**src/rtl/cat_pkg.sv**
```systemverilog
// Shared definitions for the cat sprite blocks: controller state encoding
// and the screen / sprite geometry the renderer is built around.
package cat_pkg;

  typedef enum logic [1:0] {
    WALK = 2'd0,
    RISE = 2'd1,
    FALL = 2'd2
  } cat_state_e;

  localparam int H_RES    = 640;
  localparam int V_RES    = 480;
  localparam int SPRITE_W = 32;
  localparam int SPRITE_H = 20;

  // Zero-extend a 10-bit coordinate into the 11-bit working width so that
  // adding a step can never wrap back onto the screen.
  function automatic logic [10:0] ext11(input logic [9:0] v);
    return {1'b0, v};
  endfunction

endpackage

```
**src/rtl/btn_sync_edge.sv**
```systemverilog
// Two-flop synchronizer for a raw asynchronous button, followed by a
// rising-edge detector. The pulse is one clk_pix cycle wide and appears
// on the second edge after the input meets setup at the first flop.
module btn_sync_edge (
  input  logic clk_pix,
  input  logic rst_pix_n,
  input  logic btn_async,
  output logic rise
);

  logic meta_q;
  logic sync_q;
  logic prev_q;

  // Shift the button through the synchronizer and keep one delayed copy.
  // NOTE: sequential state uses non-blocking assignments so every flop
  // samples the value from before the edge, giving a true shift register.
  always_ff @(posedge clk_pix or negedge rst_pix_n) begin
    if (!rst_pix_n) begin
      meta_q <= 1'b0;
      sync_q <= 1'b0;
      prev_q <= 1'b0;
    end else begin
      meta_q <= btn_async;
      sync_q <= meta_q;
      prev_q <= sync_q;
    end
  end

  assign rise = sync_q & ~prev_q;

endmodule

```
**src/rtl/sprite_cat_ctrl.sv**
```systemverilog
// Per-frame motion and animation controller for the cat sprite. Once per
// frame, at the first blanking line, it advances the left/right patrol, the
// jump state machine and the walk-cycle frame, so the renderer sees values
// that stay constant across a whole visible frame.
module sprite_cat_ctrl #(
  parameter int X_MIN    = 0,
  parameter int X_MAX    = cat_pkg::H_RES,
  parameter int SPRITE_W = cat_pkg::SPRITE_W,
  parameter int X_START  = 272,
  parameter int GROUND_Y = 220,
  parameter int WALK_SPD = 2,
  parameter int JUMP_SPD = 4,
  parameter int JUMP_H   = 40,
  parameter int ANIM_DIV = 8,
  parameter int V_TICK   = 480
) (
  input  logic       clk_pix,
  input  logic       rst_pix_n,
  input  logic [9:0] sx,
  input  logic [8:0] sy,
  input  logic       btn_jump,
  input  logic       pause,
  output logic [9:0] cat_x,
  output logic [8:0] cat_y,
  output logic       dir,
  output logic [1:0] frame_idx,
  output logic       airborne,
  output logic       frame_tick
);

  import cat_pkg::*;

  // Motion limits and steps in the 11-bit working width.
  localparam logic [10:0] X_RIGHT = 11'(X_MAX - SPRITE_W);
  localparam logic [10:0] X_LEFT  = 11'(X_MIN);
  localparam logic [10:0] X_TURN  = 11'(X_MIN + WALK_SPD);
  localparam logic [10:0] STEP_X  = 11'(WALK_SPD);
  localparam logic [10:0] STEP_Y  = 11'(JUMP_SPD);
  localparam logic [10:0] Y_TOP   = 11'(GROUND_Y - JUMP_H);
  localparam logic [10:0] Y_GND   = 11'(GROUND_Y);

  localparam int              CNT_W     = (ANIM_DIV > 1) ? $clog2(ANIM_DIV) : 1;
  localparam logic [CNT_W-1:0] ANIM_LAST = CNT_W'(ANIM_DIV - 1);

  cat_state_e       state_q, state_d;
  logic [9:0]       x_q, x_d;
  logic [8:0]       y_q, y_d;
  logic             dir_q, dir_d;
  logic [1:0]       frame_q, frame_d;
  logic [CNT_W-1:0] cnt_q, cnt_d;
  logic             jump_pend_q, jump_pend_d;
  logic             frame_tick_q;

  logic             tick_cond;
  logic             upd;
  logic             jump_edge;
  logic             do_rise;
  logic [10:0]      x_ext;
  logic [10:0]      y_ext;
  logic [10:0]      right_x;
  logic [10:0]      rise_y;
  logic [10:0]      fall_y;

  btn_sync_edge u_btn_jump (
    .clk_pix   (clk_pix),
    .rst_pix_n (rst_pix_n),
    .btn_async (btn_jump),
    .rise      (jump_edge)
  );

  assign tick_cond = (sx == 10'd0) && (sy == 9'(V_TICK));
  assign upd       = tick_cond && !pause;

  // State register for the FSM, position, animation and the jump request.
  // NOTE: every register, including the anim counter and the pending jump,
  // is reset so behaviour after an asynchronous reset is fully defined.
  always_ff @(posedge clk_pix or negedge rst_pix_n) begin
    if (!rst_pix_n) begin
      state_q      <= WALK;
      x_q          <= 10'(X_START);
      y_q          <= 9'(GROUND_Y);
      dir_q        <= 1'b1;
      frame_q      <= 2'd0;
      cnt_q        <= '0;
      jump_pend_q  <= 1'b0;
      frame_tick_q <= 1'b0;
    end else begin
      state_q      <= state_d;
      x_q          <= x_d;
      y_q          <= y_d;
      dir_q        <= dir_d;
      frame_q      <= frame_d;
      cnt_q        <= cnt_d;
      jump_pend_q  <= jump_pend_d;
      frame_tick_q <= tick_cond;
    end
  end

  // Next-state logic: everything holds unless a non-paused tick arrives.
  always_comb begin
    // NOTE: every variable gets a hold value first so no path through the
    // block leaves it unassigned, which would otherwise infer a latch.
    state_d     = state_q;
    x_d         = x_q;
    y_d         = y_q;
    dir_d       = dir_q;
    frame_d     = frame_q;
    cnt_d       = cnt_q;
    jump_pend_d = jump_pend_q;
    do_rise     = 1'b0;

    x_ext   = ext11(x_q);
    y_ext   = {2'b00, y_q};
    right_x = x_ext + STEP_X;
    rise_y  = y_ext - STEP_Y;
    fall_y  = y_ext + STEP_Y;

    // A tick consumes or discards the request; a press on that same edge
    // is therefore lost, while a paused tick leaves the request latched.
    if (upd) begin
      jump_pend_d = 1'b0;
    end else if (jump_edge) begin
      jump_pend_d = 1'b1;
    end

    if (upd) begin
      // Horizontal patrol, bouncing off both edges.
      if (dir_q) begin
        if (right_x >= X_RIGHT) begin
          x_d   = X_RIGHT[9:0];
          dir_d = 1'b0;
        end else begin
          x_d = right_x[9:0];
        end
      end else begin
        if (x_ext <= X_TURN) begin
          x_d   = X_LEFT[9:0];
          dir_d = 1'b1;
        end else begin
          x_d = 10'(x_ext - STEP_X);
        end
      end

      unique case (state_q)
        WALK: begin
          if (cnt_q == ANIM_LAST) begin
            cnt_d   = '0;
            frame_d = frame_q + 2'd1;
          end else begin
            cnt_d = cnt_q + CNT_W'(1);
          end
          if (jump_pend_q) do_rise = 1'b1;
        end
        RISE: do_rise = 1'b1;
        FALL: begin
          if (fall_y >= Y_GND) begin
            y_d     = Y_GND[8:0];
            state_d = WALK;
          end else begin
            y_d = fall_y[8:0];
          end
        end
        default: state_d = WALK;
      endcase

      // Rising step, shared by the take-off tick and the RISE state.
      if (do_rise) begin
        if (rise_y <= Y_TOP) begin
          y_d     = Y_TOP[8:0];
          state_d = FALL;
        end else begin
          y_d     = rise_y[8:0];
          state_d = RISE;
        end
      end
    end
  end

  assign cat_x      = x_q;
  assign cat_y      = y_q;
  assign dir        = dir_q;
  assign frame_idx  = frame_q;
  assign airborne   = (state_q == RISE) || (state_q == FALL);
  assign frame_tick = frame_tick_q;

endmodule

```
**config.mk**
```make
export PLATFORM = ihp-sg13g2
export DESIGN_NAME = sprite_cat_ctrl
export DESIGN_NICKNAME = d
export VERILOG_FILES = /design/src/rtl/cat_pkg.sv /design/src/rtl/btn_sync_edge.sv /design/src/rtl/sprite_cat_ctrl.sv
export SDC_FILE = /design/constraint.sdc
export NUM_CORES = 1
export LEC_CHECK = 0
export BUFFER_PORTS_ARGS = -buffer_cell sg13g2_buf_2
export CAP_MARGIN = 40
export CORE_MARGIN = 20
export CORE_UTILIZATION = 50
export DETAILED_ROUTE_END_ITERATION = 12
export HOLD_SLACK_MARGIN = 0.15
export PLACE_DENSITY = 0.77
export SLEW_MARGIN = 20
export SYNTH_ARGS = -nofsm -noshare
export SYNTH_HDL_FRONTEND = slang
export SYNTH_HIERARCHICAL = 1
export SYNTH_SLANG_ARGS = --single-unit
```
**constraint.sdc**
```tcl
create_clock -name clk_pix -period 1.3 [get_ports clk_pix]
set_input_delay 0.26 -clock clk_pix [delete_from_list [all_inputs] [get_ports clk_pix]]
set_output_delay 0.26 -clock clk_pix [all_outputs]
set_load 0.02 [all_outputs]
```
==> results of run 1 <==
==> worst paths after layout <==
kind                                   start  slack (ns)                 to  cells after the start
max                               state_q[1]        0.08           cat_y[4]                      7
max in group asynchronous          rst_pix_n        0.71           cat_x[4]                      2
min reg2reg                u_btn_jump/meta_q        0.20  u_btn_jump/sync_q                      0
min                        u_btn_jump/meta_q        0.20  u_btn_jump/sync_q                      0
max reg2reg                       state_q[1]        0.08           cat_y[4]                      7
min in group asynchronous          rst_pix_n        0.28           cat_x[6]                      1
==> kinds of logic (layout without fill, tap and decap cells) <==
| group | count (synthesis) | after routing | synth area share, % |
|---|---|---|---|
| buffers and inverters | 33 | 136 | 7.36 |
| AO/OA/AOI/OAI | 65 | 65 | 17.2 |
| multiplexers | 4 | 4 | 1.96 |
| XOR/XNOR | 7 | 7 | 2.75 |
| AND/OR/NAND/NOR | 126 | 126 | 32.1 |
| other | 1 | 3 | 0.196 |
| flip-flops | 29 | 29 | 38.4 |
==> sequential cells by signal (all words and copies together) (netlist names) <==
| register | flops |
|---|---|
| dir | 1 |
| cat_x | 9 |
| frame_tick | 1 |
| frame_idx | 2 |
| u_btn_jump/sync_q | 1 |
| cat_y | 7 |
| state_q | 2 |
| u_btn_jump/meta_q | 1 |
| u_btn_jump/prev_q | 1 |
| cnt_q | 3 |
| jump_pend_q | 1 |
==> final cells by class <==
cell class,instances,share of cell area [%]
clock buffer,9,2.85
clock inverter,3,0.357
inverter,17,2.02
multi-input combinational,202,43.8
sequential,29,31.1
tie,3,0.475
timing repair buffer,107,19.4
==> stage by stage <==
step           setup slack, ns  utilization [%]  hold slack (ns)  instance area, sq um
2_1_floorplan           0.0198                -            0.184                  3710
3_3_place_gp            -0.104             62.0            0.187                  4400
3_5_place_dp            -0.159             62.0            0.187                  4400
4_1_cts                 0.0624             64.2            0.198                  4570
5_1_grt                0.00617             64.5            0.205                  4580
6_report                0.0800             64.5            0.199                  4580
==> cell usage after synthesis, drive strengths merged <==
cell type  count
nor2b          6
xor2           2
and3           4
nand4          5
and2           6
mux2           4
xnor2          5
or2            5
and4           1
dfrbpq        29
a21oi         24
inv           17
nor4           9
nor2          23
a21o           4
buf           16
tielo          1
nand3b         1
a22oi          3
or3            2
nor3          15
a221oi         5
nand2         24
nand3         16
or4            4
nand2b         5
o21ai         29
==> where the power goes <==
part | internal, uW | total [uW] | switching (uW)
logic | 31.0 | 63.7 | 32.7
registers | 1180 | 1190 | 0.947
clock network | 259 | 468 | 208
==> metal layers <==
layer   track usage (%)  part of all wire (%)
Metal2             17.4                    53
Metal5                0                     0
Metal4                0                   3.0
Metal3             10.9                    44
==> repair_timing <==
action	in CTS	in global routing
gates resized for setup	0	4
endpoints found under the hold margin	1	0
hold buffers	1	0
endpoints found under the setup margin	0	2
==> results.py, run 1 <==
metrics = {
    "outcome": {
        "status": "finished clean",
    },
    "routing": {
        "vias_per_cell": 5.94,
        "first_iter_violations": 94,
        "drtAntennaViolNets": 0,
        "num_vias": 2197,
        "dr.pass1.iters": 4,
        "wl_per_cell_microns": 21.1,
        "wl_metal3_microns": 3460,
        "wl_microns": 7790,
        "dr_wl_metal4_microns": 234,
        "drcViolationCount": 0,
        "wl_metal2_microns": 4100,
    },
    "sta": {
        "hold_viol_final": 0,
        "relSlewSlack_pct": 88.0,
        "timing.fmax_mhz": 820,
        "drv_fanout": 0,
        "period_share_pct": 93.8,
        "drv_slew": 0,
        "tightest_slew_ns": 0.300,
        "setup_viol": 0,
        "fin_skew_ns": 0.00342,
        "fin_tns_setup_ns": 0,
        "rsz0062_at_grt": "no",
        "min_period_ns": 1.22,
    },
    "placed_design": {
        "place_congestion": 0.577,
        "hpwl_microns": 6270,
        "place_inst": 357,
        "portBuffers": 43,
    },
    "cells_and_area": {
        "area_delta_synth_final_pct": 23.9,
        "diodes": 0,
        "final_cell_mix": "buf_1, buf_2, o21ai_1",
        "layout.cells.non_filler": 370,
        "multi_input_area_sq_mm": 0.00201,
        "final_common_cell": "buf_1",
        "drive_above_1_share_pct": 18.9,
        "fin_nets": 392,
        "seqCellArea_sq_mm": 0.00142,
        "fillers": 407,
    },
    "synthesis": {
        "syn_area_sq_mm": 0.00370,
        "synth.area.top_cells": "dfrbpq_1, o21ai_1, a21oi_1",
        "synth_top_area_share_pct": 38.4,
        "yosys_warnings": 4,
        "ys_seq_area_share_pct": 38.4,
        "syn_inst": 265,
        "synthDistinctLibCells": 35,
        "synth-seq-cells": 29,
        "synth_largest_area_cell": "dfrbpq_1",
        "syn_avg_cell_area_sq_um": 13.9,
    },
    "worst_setup_path": {
        "crit_buf_inv": 2,
        "cp-start-kind": "flip-flop",
        "cp_cell_sequence": "buf_2 > a21oi_1 > nand2b_1 > or4_1 > buf_1 > nor4_1 > or3_1",
        "cpPeakStageDelay_ns": 0.27,
        "slowest_stage": "or4_1",
        "cp_max_fo": 8,
        "cp.arrival_ns": 1.32,
        "criticalPathCategory": "reg2reg",
        "endpoint_kind": "flip-flop",
        "required_ns": 1.40,
        "cp_top_family": "simple AND/OR/NAND/NOR gates",
    },
    "clock_network": {
        "cts_setup_buffers": 0,
        "clkSinkCount": 29,
        "numCtsBuffers": 9,
        "clkSlewWorstSetupHoldPaths_ns": 0.04,
        "clock_latency_ns": 0.22,
        "clockBufferDepth": 2,
        "cts_root_buf": "buf_4",
        "tritoncts": "built",
        "htree_levels": 3,
    },
    "floorplan": {
        "coreArea_sq_mm": 0.00711,
        "die_w_microns": 126,
        "ios": 47,
        "start_util_pct": 52.0,
        "rows": 22,
        "tapcell.inserted": 0,
        "die_y_microns": 126,
        "design.die.area_sq_mm": 0.0159,
    },
    "power_and_ir_drop": {
        "powerDensity_mw_per_mm2": 375,
        "p_total_uw": 1720,
        "ir_drop_v": 0.00406,
        "p_leak_uw": 0.173,
    },
    "global_route": {
        "overflow": 0,
        "grt_pass1_wl_microns": 12500,
        "antenna_found_initial": 0,
        "grt_max_degree": 9,
        "grt_pass1_vias": 2121,
        "track_usage_pct": 6.87,
    },
    "job": {
        "maxCapViolations": 0,
    },
    "hold_path": {
        "hold_path.class": "reg2reg",
    },
}
No activity file was read; power rests on OpenSTA's default activity.
==> run 2, diff against run 1 <==
Settings changed: MAX_ROUTING_LAYER set to Metal4.
==> run 2 against run 1 <==
  * Via count decreased by 0.77%
  * Worst hold slack about the same
  * Clock skew up 0.00053 ns
  * Highest routed layer unchanged
  * Register-to-register slack barely moved
  * Die area stayed put
  * Largest cell class unchanged
  * Sequential share of layout area hardly changed
  * Design area hardly changed
==> results.py, run 2 (synthesized netlist as in run 1, its figures left out) <==
metrics = {
    "routing": {
        "vias_per_cell": 5.89,
        "drtAntennaViolNets": 0,
        "dr_wl_metal4_microns": 200,
        "drcViolationCount": 0,
        "first_iter_violations": 96,
        "wl_metal3_microns": 3440,
        "dr.pass1.iters": 4,
        "num_vias": 2180,
        "top_layer_used": "Metal4",
        "wl_per_cell_microns": 21.1,
        "wl_metal2_microns": 4150,
        "wl_microns": 7790,
    },
    "outcome": {
        "status": "finished clean",
    },
    "floorplan": {
        "design.die.area_sq_mm": 0.0159,
        "coreArea_sq_mm": 0.00711,
        "die_w_microns": 126,
        "die_y_microns": 126,
        "tapcell.inserted": 0,
        "start_util_pct": 52.0,
        "ios": 47,
        "rows": 22,
    },
    "cells_and_area": {
        "largest_reg_flops": 9,
        "fin_nets": 392,
        "drive_above_1_share_pct": 18.6,
        "final_common_cell": "buf_1",
        "diodes": 0,
        "fillers": 408,
        "final_area_sq_mm": 0.00458,
        "fin_util_pct": 64.4,
        "final_cell_mix": "buf_1, buf_2, o21ai_1, dfrbpq_1, a21oi_1",
        "area_delta_synth_final_pct": 23.9,
    },
    "placed_design": {
        "portBuffers": 43,
        "preCtsSetupSlack_ns": -0.159,
        "hpwl_microns": 6270,
        "placedInstanceArea_sq_mm": 0.00440,
        "place_congestion": 0.721,
    },
    "hold_path": {
        "hold_path.class": "reg2reg",
    },
    "sta": {
        "worst_slack_ns": 0.0760,
        "timing.fmax_mhz": 817,
        "relSlewSlack_pct": 88.1,
        "min_period_ns": 1.22,
        "setup_viol": 0,
        "hold_viol_final": 0,
        "rsz0062_at_grt": "no",
        "tightest_slew_ns": 0.298,
        "drv_slew": 0,
        "fin_skew_ns": 0.00395,
        "period_share_pct": 94.2,
        "drv_fanout": 0,
    },
    "clock_network": {
        "cts_root_buf": "buf_4",
        "clockBufferDepth": 2,
        "clkSlewWorstSetupHoldPaths_ns": 0.04,
        "htree_levels": 3,
        "numCtsBuffers": 9,
        "tritoncts": "built",
        "cts_setup_buffers": 0,
        "clock_latency_ns": 0.22,
        "clkSinkCount": 29,
    },
    "worst_setup_path": {
        "criticalPathCategory": "reg2reg",
        "cpPeakStageDelay_ns": 0.25,
        "rrSetupSlack_ns": 0.08,
        "cp_top_family": "simple AND/OR/NAND/NOR gates",
        "cp_max_fo": 8,
        "crit_buf_inv": 2,
        "slowest_stage": "dfrbpq_1",
        "cp.arrival_ns": 1.33,
        "endpoint_kind": "flip-flop",
        "cp_cell_sequence": "buf_2 > nor3_1 > nand2b_1 > or4_1 > buf_1 > nor4_1 > or3_1",
        "cp-start-kind": "flip-flop",
        "required_ns": 1.40,
    },
    "power_and_ir_drop": {
        "ir_drop_v": 0.00406,
        "p_leak_uw": 0.173,
        "powerDensity_mw_per_mm2": 375,
    },
    "global_route": {
        "track_usage_pct": 9.62,
        "grt_pass1_vias": 2144,
        "grt_pass1_wl_microns": 12500,
        "overflow": 0,
        "grt_max_degree": 9,
        "antenna_found_initial": 0,
    },
    "job": {
        "maxCapViolations": 0,
    },
}
[run 2: worst paths after layout]
kind                       cells after the start               from                end
setup / recovery                               7         state_q[1]           cat_y[4]
hold / removal                                 0  u_btn_jump/meta_q  u_btn_jump/sync_q
setup reg to reg                               7         state_q[1]           cat_y[4]
hold reg to reg                                0  u_btn_jump/meta_q  u_btn_jump/sync_q
max in group asynchronous                      2          rst_pix_n           cat_x[4]
min in group asynchronous                      1          rst_pix_n           cat_x[6]
[run 2: final cells by class]
| type | count | area [sq um] | area share, % |
|---|---|---|---|
| Clock buffer | 9 | 131 | 2.85 |
| Clock inverter | 3 | 16.3 | 0.357 |
| Inverter | 17 | 92.5 | 2.02 |
| Multi-Input combinational cell | 202 | 2010 | 43.8 |
| Sequential cell | 29 | 1420 | 31.0 |
| Tie cell | 3 | 21.8 | 0.476 |
| Timing Repair Buffer | 107 | 889 | 19.4 |
[run 2: per-layer routing]
metal   up-vias  track usage (%)
Metal1     1160                -
Metal2      976             17.5
Metal3       44             10.9
Metal4        0                0
Metal5        -                -
[run 2: through the flow]
stage               total power (uW)  setup TNS, ns  hold WS [ns]  std cells
floorplan                       1210              0         0.184        267
global placement                1260          -1.05         0.187        357
detailed placement              1260          -2.49         0.187        357
CTS                             1730              0         0.198        370
global route                    1770              0         0.205        370
finish                          1720              0         0.198        370
[run 2: what timing repair did]
| action | in CTS | in global routing |
|---|---|---|
| hold buffers | 1 | 0 |
| resized for setup | 0 | 3 |
| setup endpoints to repair | 0 | 3 |
| endpoints found under the hold margin | 1 | 0 |
[run 2: power breakdown]
part	switching [uW]	internal (uW)
combinational	32.7	31.0
clock	209	259
sequential	0.956	1180
==> run 3, diff against run 2 <==
Settings changed: PLACE_DENSITY 0.77 to 0.74.
Clock period 1.3 ns to 1.15 ns, I/O delays scaled along.
==> run 3 against run 2 <==
  * Worst setup slack worse by 0.077 ns
  * Count of clock-buffer cells in the layout increased by 4
  * The flow now finishes with violations (setup timing)
  * Sequential power increased by 13%
==> results.py, run 3 (synthesized netlist as in run 1, its figures left out) <==
metrics = {
    "outcome": {
        "status": "finished with violations",
        "violations": "setup timing",
    },
    "floorplan": {
        "rows": 22,
        "start_util_pct": 52.0,
        "tapcell.inserted": 0,
        "coreArea_sq_mm": 0.00711,
        "die_y_microns": 126,
        "die_w_microns": 126,
        "ios": 47,
        "design.die.area_sq_mm": 0.0159,
    },
    "clock_network": {
        "cts_root_buf": "buf_4",
        "htree_levels": 3,
        "clkSinkCount": 29,
        "clock_latency_ns": 0.22,
        "clkSlewWorstSetupHoldPaths_ns": 0.04,
        "numCtsBuffers": 9,
        "clockBufferDepth": 2,
        "tritoncts": "built",
    },
    "placed_design": {
        "hpwl_microns": 6330,
        "portBuffers": 43,
        "placedInstanceArea_sq_mm": 0.00454,
        "place_congestion": 0.732,
        "place_inst": 363,
    },
    "sta": {
        "timing.fmax_mhz": 869,
        "setup_viol": 1,
        "drv_slew": 0,
        "worst_slack_ns": -0.000722,
        "fin_skew_ns": 0.00891,
        "hold_viol_final": 0,
        "drv_fanout": 0,
        "relSlewSlack_pct": 91.9,
        "fin_tns_setup_ns": -0.000722,
        "period_share_pct": 100,
        "tightest_slew_ns": 0.202,
        "rsz0062_at_grt": "yes",
        "min_period_ns": 1.15,
    },
    "power_and_ir_drop": {
        "p_clk_share_pct": 29.6,
        "power_switching_uw": 306,
        "powerDensity_mw_per_mm2": 397,
        "p_leak_uw": 0.158,
        "power_frac_seq_pct": 66.2,
        "combPwrFrac_pct": 4.1,
        "p_total_uw": 2020,
        "power.share.switching_pct": 15.1,
        "ir_drop_v": 0.00872,
        "p_int_uw": 1720,
    },
    "worst_setup_path": {
        "required_ns": 1.24,
        "cp_max_fo": 6,
        "endpoint_kind": "flip-flop",
        "cp-start-kind": "primary input",
        "worst_r2r_endpoint": "cat_x[8]",
        "rrSetupSlack_ns": 0.02,
        "r2r-start": "cat_x[3]",
        "rr_worst_depth": 7,
        "criticalPathCategory": "in2reg",
        "cp.arrival_ns": 1.24,
    },
    "cells_and_area": {
        "fin_nets": 421,
        "layout.cells.non_filler": 403,
        "fin_util_pct": 71.8,
        "final_cell_mix": "buf_1, buf_2, o21ai_1",
        "final_area_sq_mm": 0.00510,
        "drive_above_1_share_pct": 25.6,
        "area_delta_synth_final_pct": 38.0,
        "largest_reg_flops": 9,
        "diodes": 0,
        "final_common_cell": "buf_1",
        "fillers": 354,
    },
    "routing": {
        "drtAntennaViolNets": 0,
        "dr.pass1.iters": 4,
        "num_vias": 2375,
        "wl_per_cell_microns": 21.1,
        "vias_per_cell": 5.89,
        "drcViolationCount": 0,
        "wl_microns": 8510,
        "first_iter_violations": 141,
    },
    "hold_path": {
        "hold_path.class": "reg2reg",
        "min_path_cells": 0,
        "hold_start": "u_btn_jump/meta_q",
        "hold_path_end": "u_btn_jump/sync_q",
    },
    "global_route": {
        "track_usage_pct": 10.1,
        "grt_pass1_vias": 2264,
        "grt_max_degree": 9,
        "overflow": 0,
        "grt_pass1_wl_microns": 13300,
        "antenna_found_initial": 0,
    },
    "job": {
        "maxCapViolations": 0,
    },
}
run 3: cell types whose count changed in the layout (fill, tap and decap cells not counted), moves of 3 or more:
cell / before / now
buf_1: 55 / 80
buf_8: 0 / 6
dfrbpq_1: 29 / 17
dfrbpq_2: 0 / 12
nor2b_1: 4 / 1
nor2b_2: 2 / 5
nor4_1: 7 / 3
nor4_2: 2 / 6
run 3: final cells by class:
| type | count | area, sq um | area share (%) |
|---|---|---|---|
| multi-input combinational | 202 | 2090 | 41.0 |
| sequential | 29 | 1440 | 28.3 |
| timing repair buffer | 136 | 1270 | 25.0 |
| clock buffer | 13 | 160 | 3.13 |
| inverter | 17 | 94.3 | 1.85 |
| tie | 3 | 21.8 | 0.427 |
| clock inverter | 3 | 16.3 | 0.320 |
run 3: power by group through the flow:
stage | combinational (uW) | sequential (uW) | clock [uW]
global route | 91.0 | 1340 | 655
CTS | 74.6 | 1340 | 613
floorplan | 16.1 | 1350 | 0
global placement | 66.5 | 1350 | 0
detailed placement | 68.6 | 1350 | 0
finish | 83.6 | 1340 | 600
run 3: per-stage QoR:
stage / hold slack [ns] / setup slack, ns
2_1_floorplan: 0.184 / -0.0931
6_report: 0.202 / -0.000722
3_5_place_dp: 0.189 / -0.243
5_1_grt: 0.211 / -0.0687
3_3_place_gp: 0.191 / -0.190
4_1_cts: 0.203 / -0.0295
run 3: worst max path at each step:
stage               cells after the start     start  slack, ns      endpoint
floorplan                               7     sy[0]      -0.09      cat_y[3]
global placement                        8     sy[0]      -0.19  frame_idx[1]
global route                            7  cat_x[8]      -0.07      cat_x[3]
CTS                                     7  cat_y[3]      -0.03      cat_y[3]
detailed placement                      8     sy[0]      -0.24  frame_idx[1]
finish                                  8     sx[6]    -0.0007      cat_x[7]
run 3: critical path, stage by stage:
cell	delay (ns)
buf_16	0.06
nor4_2	0.13
nand3_1	0.14
buf_1	0.11
or4_1	0.27
buf_1	0.10
a221oi_1	0.10
a21oi_1	0.10
run 3: timing repair:
item,in CTS,in global routing
endpoints found under the setup margin,10,19
gates resized for setup,6,29
hold endpoints to repair,1,0
setup buffers,1,22
cloned,0,0
hold buffers,1,0
pin swaps,7,28
run 3: layer usage:
layer   track usage (%)  vias to the layer above  wire length (microns)
Metal5                -                        -                      0
Metal2             18.0                     1061                   4420
Metal4                0                        0                    345
Metal3             11.8                       92                   3750
Metal1                -                     1222                      -
